==> src/rtl/led_pattern_gen_pkg.sv <==
// Shared types and helpers for the LED pattern generator: mode/dir encodings
// and the per-mode seed, evaluated bit by bit so it works for any WIDTH.
package led_pattern_pkg;

  typedef enum logic [2:0] {
    ROT_R  = 3'b000,
    CNT_UP = 3'b001,
    FILL   = 3'b010,
    BOUNCE = 3'b011,
    CNT_DN = 3'b100,
    HOLD   = 3'b101
  } mode_e;

  typedef enum logic {
    DIR_LEFT  = 1'b0,
    DIR_RIGHT = 1'b1
  } dir_e;

  // HOLD and the two reserved codes are the only non-stepping modes
  function automatic logic mode_active(logic [2:0] m);
    return (m < 3'd5);
  endfunction

  function automatic logic seed_bit(logic [2:0] m, int unsigned width, int unsigned idx);
    case (m)
      ROT_R:   return (idx == width - 1);
      BOUNCE:  return (idx == 0);
      CNT_DN:  return 1'b1;
      default: return 1'b0;
    endcase
  endfunction

endpackage

==> src/rtl/led_pattern_gen_if.sv <==
// Control/status bundle between the switch logic, the pattern generator and the LED pins.
interface led_pattern_gen_if #(parameter int WIDTH = 8);
  logic             en;
  logic [2:0]       mode;
  logic [WIDTH-1:0] led;
  logic             wrap;

  modport master (output en, mode, input led, wrap);
  modport slave  (input en, mode, output led, wrap);
endinterface

==> src/rtl/led_pattern_gen_tick_gen.sv <==
// Step prescaler: counts 0..DIV-1 on enabled cycles and flags the last count.
module tick_gen #(
  parameter int DIV = 1
) (
  input  logic clk,
  input  logic reset_n,
  input  logic en,
  input  logic clr,
  output logic tick
);
  localparam int            PW   = (DIV > 1) ? $clog2(DIV) : 1;
  localparam logic [PW-1:0] LAST = PW'(DIV - 1);

  logic [PW-1:0] r_cnt;

  assign tick = en && (r_cnt == LAST);

  always_ff @(posedge clk or negedge reset_n) begin
    if (!reset_n)  r_cnt <= '0;
    else if (clr)  r_cnt <= '0;
    else if (en)   r_cnt <= tick ? '0 : r_cnt + 1'b1;
  end
endmodule

==> src/rtl/led_pattern_gen.sv <==
// Multi-mode LED pattern generator: mode register, bounce direction, per-mode
// next-pattern logic and the registered end-of-period wrap pulse.
module led_pattern_gen
  import led_pattern_pkg::*;
#(
  parameter int WIDTH = 8,
  parameter int DIV   = 1
) (
  input logic              clk,
  input logic              reset_n,
  led_pattern_gen_if.slave bus
);
  localparam logic [WIDTH-1:0] ONE = {{(WIDTH-1){1'b0}}, 1'b1};
  localparam logic [WIDTH-1:0] MSB = {1'b1, {(WIDTH-1){1'b0}}};

  logic [2:0]       r_mode_q;
  logic [WIDTH-1:0] r_led, w_led_nxt, w_seed;
  dir_e             r_dir, w_dir_nxt;
  logic             r_wrap, w_wrap_nxt;
  logic             w_chg, w_tick, w_step;

  assign w_chg  = (bus.mode != r_mode_q);
  // a mode change wins over a prescaler tick on the same edge
  assign w_step = w_tick && !w_chg;

  tick_gen #(.DIV(DIV)) u_tick (
    .clk     (clk),
    .reset_n (reset_n),
    .en      (bus.en && mode_active(r_mode_q)),
    .clr     (w_chg),
    .tick    (w_tick)
  );

  for (genvar i = 0; i < WIDTH; i++) begin : g_seed
    assign w_seed[i] = seed_bit(bus.mode, WIDTH, i);
  end

  always_comb begin
    w_led_nxt  = r_led;
    w_dir_nxt  = r_dir;
    w_wrap_nxt = 1'b0;
    case (r_mode_q)
      ROT_R: begin
        if (r_led[0]) begin w_led_nxt = MSB; w_wrap_nxt = 1'b1; end
        else            w_led_nxt = r_led >> 1;
      end
      CNT_UP: begin
        w_led_nxt  = r_led + 1'b1;
        w_wrap_nxt = &r_led;
      end
      FILL: begin
        if (r_led[0]) begin w_led_nxt = '0; w_wrap_nxt = 1'b1; end
        else            w_led_nxt = {1'b1, r_led[WIDTH-1:1]};
      end
      BOUNCE: begin
        if (r_dir == DIR_LEFT) begin
          if (r_led[WIDTH-1]) begin w_led_nxt = r_led >> 1; w_dir_nxt = DIR_RIGHT; end
          else                  w_led_nxt = r_led << 1;
        end else begin
          if (r_led[0]) begin
            w_led_nxt  = r_led << 1;
            w_dir_nxt  = DIR_LEFT;
            w_wrap_nxt = 1'b1;
          end else begin
            w_led_nxt = r_led >> 1;
          end
        end
      end
      CNT_DN: begin
        w_led_nxt  = r_led - 1'b1;
        w_wrap_nxt = ~|r_led;
      end
      default: ;
    endcase
  end

  always_ff @(posedge clk or negedge reset_n) begin
    if (!reset_n) begin
      r_led    <= ONE;
      r_mode_q <= ROT_R;
      r_dir    <= DIR_LEFT;
      r_wrap   <= 1'b0;
    end else if (w_chg) begin
      r_mode_q <= bus.mode;
      if (mode_active(bus.mode)) r_led <= w_seed;
      r_dir    <= DIR_LEFT;
      r_wrap   <= 1'b0;
    end else begin
      r_wrap <= w_step && w_wrap_nxt;
      if (w_step) begin
        r_led <= w_led_nxt;
        r_dir <= w_dir_nxt;
      end
    end
  end

  assign bus.led  = r_led;
  assign bus.wrap = r_wrap;
endmodule

==> src/flat_wrapper.sv <==
// flat-port wrapper written by rule: the top's interface ports become plain ports
module led_pattern_gen_flat import led_pattern_pkg::*;
#(
  parameter int WIDTH = 8,
  parameter int DIV   = 1
)
  (clk, reset_n, bus_en, bus_mode, bus_led, bus_wrap);
  led_pattern_gen_if #(.WIDTH(WIDTH)) bus_i ();
  input logic clk;
  input logic reset_n;
  input wire logic [$bits(bus_i.en)-1:0] bus_en;
  input wire logic [$bits(bus_i.mode)-1:0] bus_mode;
  output wire logic [$bits(bus_i.led)-1:0] bus_led;
  output wire logic [$bits(bus_i.wrap)-1:0] bus_wrap;
  assign bus_i.en = bus_en;
  assign bus_i.mode = bus_mode;
  assign bus_led = bus_i.led;
  assign bus_wrap = bus_i.wrap;
  led_pattern_gen #(.WIDTH(WIDTH), .DIV(DIV)) u_core (.clk(clk), .reset_n(reset_n), .bus(bus_i));
endmodule
==> config.mk <==
export PLATFORM = ihp-sg13g2
export DESIGN_NAME = led_pattern_gen_flat
export DESIGN_NICKNAME = d
export VERILOG_FILES = /design/src/rtl/led_pattern_gen_pkg.sv /design/src/rtl/led_pattern_gen_if.sv /design/src/rtl/led_pattern_gen_tick_gen.sv /design/src/rtl/led_pattern_gen.sv /design/src/flat_wrapper.sv
export SDC_FILE = /design/constraint.sdc
export NUM_CORES = 1
export LEC_CHECK = 0
export ABC_CLOCK_PERIOD_IN_PS = 3920
export BUFFER_PORTS_ARGS = -buffer_cell sg13g2_buf_2
export CORE_MARGIN = 18
export CORE_UTILIZATION = 60
export CTS_CLUSTER_DIAMETER = 80
export DETAILED_ROUTE_END_ITERATION = 7
export PLACE_DENSITY = 0.81
export SLEW_MARGIN = 20
export SYNTH_ARGS = -nofsm -noshare
export SYNTH_HDL_FRONTEND = slang
export SYNTH_HIERARCHICAL = 1
export SYNTH_SLANG_ARGS = --single-unit
==> constraint.sdc <==
create_clock -name clk -period 3.92 [get_ports clk]
set_clock_uncertainty 0.05 [all_clocks]
set_input_delay 0.392 -clock clk [delete_from_list [all_inputs] [get_ports clk]]
set_output_delay 0.392 -clock clk [all_outputs]
set_load 0.02 [all_outputs]
==> impl_metrics.json, run 1 <==
{
  "rsz0062_at_grt": "no",
  "wire_per_inst_um": 23.8,
  "max_clock_freq_ghz": 0.643,
  "via_per_inst": 6.98,
  "power_w": 0.000380,
  "tapCellCount": 0,
  "numCtsBuffers": 3,
  "r2r_cells": 8,
  "synth_top_area_share": 0.286,
  "synth_cell_types": 35,
  "min_period_over_period": 0.397,
  "rows": 16,
  "status": "completed",
  "nets": 201,
  "end_kind": "flip-flop",
  "drv_cap": 0,
  "startpoint_type": "flip-flop",
  "cts_sinks": 14,
  "setup_viol": 0,
  "layout_common_cells": "o21ai_1, buf_2, nand2_1",
  "synth_area_leaders": "dfrbpq_1, o21ai_1, buf_8, xnor2_1, nand2_1",
  "criticalPathCategory": "flip-flop to flip-flop",
  "worstPathRequired_ns": 3.92,
  "fin_crit_ns": 1.56,
  "hold_buffers": 0,
  "clk_pin_slew_ns": 0.08,
  "grt_pass1_wl_um": 7580,
  "ys_ff_latch": 14,
  "slowest_stage": "nor4_2",
  "regToRegEndpoint": "u_core/bus.led[5]",
  "synth_area_per_cell_um2": 13.4,
  "final_common_cell": "o21ai_1",
  "grt_max_degree": 9,
  "yosysWarnings": 5,
  "hp-start": "u_core/u_tick/r_cnt",
  "post_cts_resized": 0,
  "synth_area_mm2": 0.00240,
  "maxSlewViolCount": 0,
  "htreeDepth": 1,
  "syn_nets": 185,
  "numPortBuffers": 14,
  "max_slew_margin": 0.903,
  "synthCells": 179,
  "r2r_start": "u_core/r_mode_q[2]",
  "drive_above_1_share": 0.140,
  "yosys.area.top_type": "dfrbpq_1",
  "cts_tree": "built",
  "vias": 1347,
  "antenna_cells": 0,
  "worst_pin_slew_ns": 0.244,
  "drt_drc_violations_left": 0,
  "whs_path_depth": 2,
  "die-area_mm2": 0.00984,
  "syn_to_final_growth_pct": 1.21,
  "post-cts-setup-buffer-count": 0,
  "irDropWorstVdd_mv": 1.13,
  "dr.first_iter.drc_count": 124,
  "boundaryPins": 15,
  "drv_fanout": 0,
  "first_pass_iters": 4,
  "fill_cells": 216,
  "finalSetupTns_ns": 0,
  "crit_fanout": 8,
  "critPathMaxStageDelay_ns": 0.24,
  "die_h_um": 99.2,
  "grt_antenna_before_repair": 0,
  "antenna_left": 0,
  "hp-class": "flip-flop to flip-flop",
  "grtUsageTotal": 0.0700,
  "dpl.hpwl_um": 3700,
  "clock_latency_ns": 0.17,
  "setup.reg_to_reg.worst_slack_ns": 2.36,
  "start_util": 0.630,
  "yosysSeqAreaShare": 0.286,
  "grt_pass1_vias": 1235,
  "hold_end": "u_core/u_tick/r_cnt",
  "coreArea_mm2": 0.00380,
  "clk_path_buf_depth": 2,
  "wl_um": 4600,
  "hold_viol": 0,
  "root_buffer": "buf_2",
  "gp_congestion": 0.473,
  "power.leakage_nw": 95.1,
  "powerDensity_mw_per_mm2": 157,
  "path_cells": "buf_1 > buf_1 > nand2b_1 > nor4_2 > nand2b_1 > o21ai_1 > mux2_1 > a21oi_1",
  "overflow": 0,
  "arrival_ns": 1.56,
  "fp.dieW_um": 99.2
}
synthesized netlist by cell type:
master,n
nor4_2,1
dfrbpq_1,14
buf_2,4
and3_1,1
xnor2_1,8
nand3b_1,4
nand2_2,1
buf_8,5
a22oi_1,6
buf_4,2
xor2_1,1
mux2_1,6
nand2b_1,9
buf_1,6
nand2_1,15
a21oi_2,1
and2_1,3
nor2_1,14
and4_1,1
o21ai_1,23
nor4_1,3
nand2b_2,1
inv_2,2
nor2b_2,2
a21oi_1,11
nor3_1,10
or2_1,2
nor3_2,2
or3_1,1
nand3_1,1
a221oi_1,4
inv_1,8
a21o_1,2
nand4_1,1
nor2b_1,4
where the power goes:
| group | internal (W) | switching, W |
|---|---|---|
| logic | 0.0000477 | 0.0000701 |
| registers | 0.000206 | 0.0000132 |
| clock network | 0.0000154 | 0.0000269 |
routing by layer:
| layer | global-route usage | vias to the layer above | wire (µm) |
|---|---|---|---|
| Metal5 | 0 | - | 0 |
| Metal4 | 0.00204 | 0 | 429 |
| Metal3 | 0.0966 | 86 | 1870 |
| Metal2 | 0.194 | 605 | 2290 |
| Metal1 | - | 656 | - |
registers in the layout, summed over array words and instances, names as in the netlist:
signal,flops
u_core/bus.led,8
u_core/r_dir,1
u_core/r_mode_q,3
u_core/u_tick/r_cnt,1
u_core/bus.wrap,1
through the flow:
stage          instances  utilization  instance area [µm²]  hold slack [ns]  setup WS (ns)
2_1_floorplan        179            -                 2400            0.208           2.64
3_3_place_gp         190        0.630                 2400            0.212           2.43
3_5_place_dp         190        0.630                 2400            0.218           2.40
4_1_cts              193        0.637                 2420            0.240           2.37
5_1_grt              193        0.637                 2420            0.251           2.25
6_report             193        0.637                 2420            0.239           2.36
worst max-delay path by stage:
stage	to	from	cells after the start	slack, ns
after global routing	u_core/bus.led[4]	u_core/r_mode_q[0]	8	2.25
after global placement	u_core/bus.led[7]	u_core/r_mode_q[0]	8	2.43
after CTS	u_core/bus.led[7]	u_core/r_mode_q[0]	8	2.37
after detailed placement	u_core/bus.led[7]	u_core/r_mode_q[0]	8	2.40
final	u_core/bus.led[5]	u_core/r_mode_q[2]	8	2.36
after floorplan	u_core/bus.led[7]	u_core/r_mode_q[1]	8	2.64
logic make-up (layout without fill, tap and decap cells):
logic type,after synthesis,after routing,share of synthesized area
flip-flops,14,14,0.286
AO/OA/AOI/OAI,47,47,0.197
multiplexers,6,6,0.0455
AND/OR/NAND/NOR,76,76,0.298
buffers and inverters,27,41,0.119
XOR/XNOR,9,9,0.0546
area by class of cell:
type,count,area [µm²],area share
clock buffers,3,27.2,0.0112
inverters,10,58.1,0.0240
repair buffers,28,229,0.0943
flip-flops and latches,14,686,0.283
multi-input cells,138,1420,0.588
worst max-delay path, delay by kind of cell (launching register included):
family	cells	cell delay, ns
compound gates	2	0.15
buf+inv	2	0.33
flops	1	0.22
mux	1	0.19
simple gates	3	0.49
Power figures use the tool's default switching activity.
==> run 2, diff against run 1 <==
--- a/config.mk
+++ b/config.mk
@@ -5,13 +5,13 @@
 export SDC_FILE = /design/constraint.sdc
 export NUM_CORES = 1
 export LEC_CHECK = 0
-export ABC_CLOCK_PERIOD_IN_PS = 3920
+export ABC_CLOCK_PERIOD_IN_PS = 1400
 export BUFFER_PORTS_ARGS = -buffer_cell sg13g2_buf_2
 export CORE_MARGIN = 18
-export CORE_UTILIZATION = 60
+export CORE_UTILIZATION = 54
 export CTS_CLUSTER_DIAMETER = 80
 export DETAILED_ROUTE_END_ITERATION = 7
-export PLACE_DENSITY = 0.81
+export PLACE_DENSITY = 0.77
 export SLEW_MARGIN = 20
 export SYNTH_ARGS = -nofsm -noshare
 export SYNTH_HDL_FRONTEND = slang
==> constraint.sdc (replaced) <==
create_clock -name clk -period 1.4 [get_ports clk]
set_clock_uncertainty 0.05 [all_clocks]
set_input_delay 0.14 -clock clk [delete_from_list [all_inputs] [get_ports clk]]
set_output_delay 0.14 -clock clk [all_outputs]
set_load 0.02 [all_outputs]
==> run 2 against run 1 <==
Sequential share of layout area is 1.3 points lower. Critical path type unchanged. Setup slack worse by 2.3 ns. Count of clock-buffer cells in the layout stayed put. Combinational power grew to 3.1 times the previous value. Core utilization is 3.8 points lower. First-iteration DRC count is 70% higher. Largest power group unchanged.
==> impl_metrics.json, run 2 (synthesis gave the netlist of run 1 again) <==
{
  "rsz0062_at_grt": "no",
  "finalSetupTns_ns": 0,
  "hold_viol": 0,
  "grt_antenna_before_repair": 0,
  "numCtsBuffers": 3,
  "die-area_mm2": 0.0105,
  "setup_viol": 0,
  "endpoint": "u_core/bus.led[2]",
  "criticalPathCategory": "flip-flop to flip-flop",
  "cts_tree": "built",
  "clk_path_buf_depth": 2,
  "overflow": 0,
  "layout_common_cells": "o21ai_1, buf_2, buf_1, nand2_1, nor2_1",
  "max_clock_freq_ghz": 0.756,
  "largest_reg_flops": 8,
  "hold_slack_ns": 0.0199,
  "antenna_cells": 0,
  "boundaryPins": 15,
  "r2r_cells": 7,
  "grt_max_degree": 9,
  "power.leakage_nw": 120,
  "maxSlewViolCount": 0,
  "r2r_start": "u_core/r_mode_q[1]",
  "gp_congestion": 0.481,
  "drive_above_1_share": 0.161,
  "crit_fanout": 8,
  "vias": 1410,
  "status": "completed",
  "final_common_cell": "o21ai_1",
  "htreeDepth": 1,
  "clock_latency_ns": 0.18,
  "min_period_over_period": 0.944,
  "startpoint_type": "flip-flop",
  "grt_pass1_wl_um": 8370,
  "via_per_inst": 6.88,
  "worstPathRequired_ns": 1.41,
  "root_buffer": "buf_2",
  "regToRegEndpoint": "u_core/bus.led[2]",
  "coreArea_mm2": 0.00426,
  "worst_pin_slew_ns": 0.235,
  "tapCellCount": 0,
  "end_kind": "flip-flop",
  "max_slew_margin": 0.906,
  "wire_per_inst_um": 25.0,
  "powerDensity_mw_per_mm2": 431,
  "setup.reg_to_reg.worst_slack_ns": 0.08,
  "start_util": 0.563,
  "hp-class": "input pin to flip-flop",
  "first_pass_iters": 4,
  "grtUsageTotal": 0.0697,
  "power_w": 0.00110,
  "nets": 213,
  "dpl.hpwl_um": 4040,
  "drv_cap": 0,
  "arrival_ns": 1.34,
  "drt_drc_violations_left": 0,
  "numPortBuffers": 14,
  "rows": 17,
  "dr.first_iter.drc_count": 211,
  "syn_to_final_growth_pct": 6.52,
  "wl_um": 5120,
  "cts_sinks": 14,
  "clk_pin_slew_ns": 0.09,
  "die_h_um": 103,
  "antenna_left": 0,
  "fp.dieW_um": 103,
  "drv_fanout": 0,
  "irDropWorstVdd_mv": 1.96,
  "startpoint": "u_core/r_mode_q[1]",
  "fin_crit_ns": 1.32,
  "grt_pass1_vias": 1322
}
## run 2: cell types whose count changed in the layout (fill, tap and decap cells not counted)
cell	change
buf_8	+1
dfrbpq_1	-1
dlygate4sd3_1	+1
buf_2	+3
buf_4	+1
dfrbpq_2	+1
buf_1	+6
## run 2: repair_timing
action / 4_1_cts / 5_1_grt
hold buffers: 0 / 1
gates resized for setup: 0 / 2
setup endpoints to repair: 0 / 5
hold endpoints to repair: 0 / 1
setup buffers: 0 / 4
## run 2: worst max-delay path, cell delays in order, from the launching register on
cell and delay (ns):
dfrbpq_1 0.24, buf_2 0.15, inv_1 0.13, nand2_1 0.10, mux2_1 0.18, xnor2_1 0.10
a22oi_1 0.15, a21oi_1 0.09
## run 2: worst min-delay path by stage
stage                              end        start  slack, ns  cells after the start
floorplan           u_core/r_mode_q[0]  bus_mode[0]       0.17                      1
global placement    u_core/r_mode_q[2]  bus_mode[2]       0.21                      1
detailed placement  u_core/r_mode_q[2]  bus_mode[2]       0.21                      1
CTS                 u_core/r_mode_q[2]  bus_mode[2]       0.01                      1
global route        u_core/r_mode_q[1]  bus_mode[1]      0.001                      1
finish              u_core/r_mode_q[1]  bus_mode[1]       0.02                      1
## run 2: metal layers
layer	up-vias	routed length, µm	GRT usage
Metal2	631	2390	0.182
Metal4	4	446	0
Metal1	677	-	-
Metal5	-	4	0
Metal3	98	2280	0.107
## run 2: report_power, final
group,switching [W],internal (W)
clock,0.0000821,0.0000434
sequential,0.0000307,0.000577
combinational,0.000219,0.000147
total,0.000331,0.000767
## run 2: cell type report
cell class              instances  area (µm²)
fillers                       232        1710
inverters                      10        58.1
flip-flops and latches         14         688
repair buffers                 40         354
multi-input cells             138        1420
clock buffers                   3        27.2
## run 2: through the flow
step	setup WS (ns)	cell area (µm²)	instances	util
floorplan	0.117	2400	179	-
global placement	0.100	2470	197	0.580
detailed placement	0.0897	2470	197	0.580
CTS	0.0690	2490	200	0.586
global route	0.0132	2550	205	0.599
finish	0.0779	2550	205	0.599
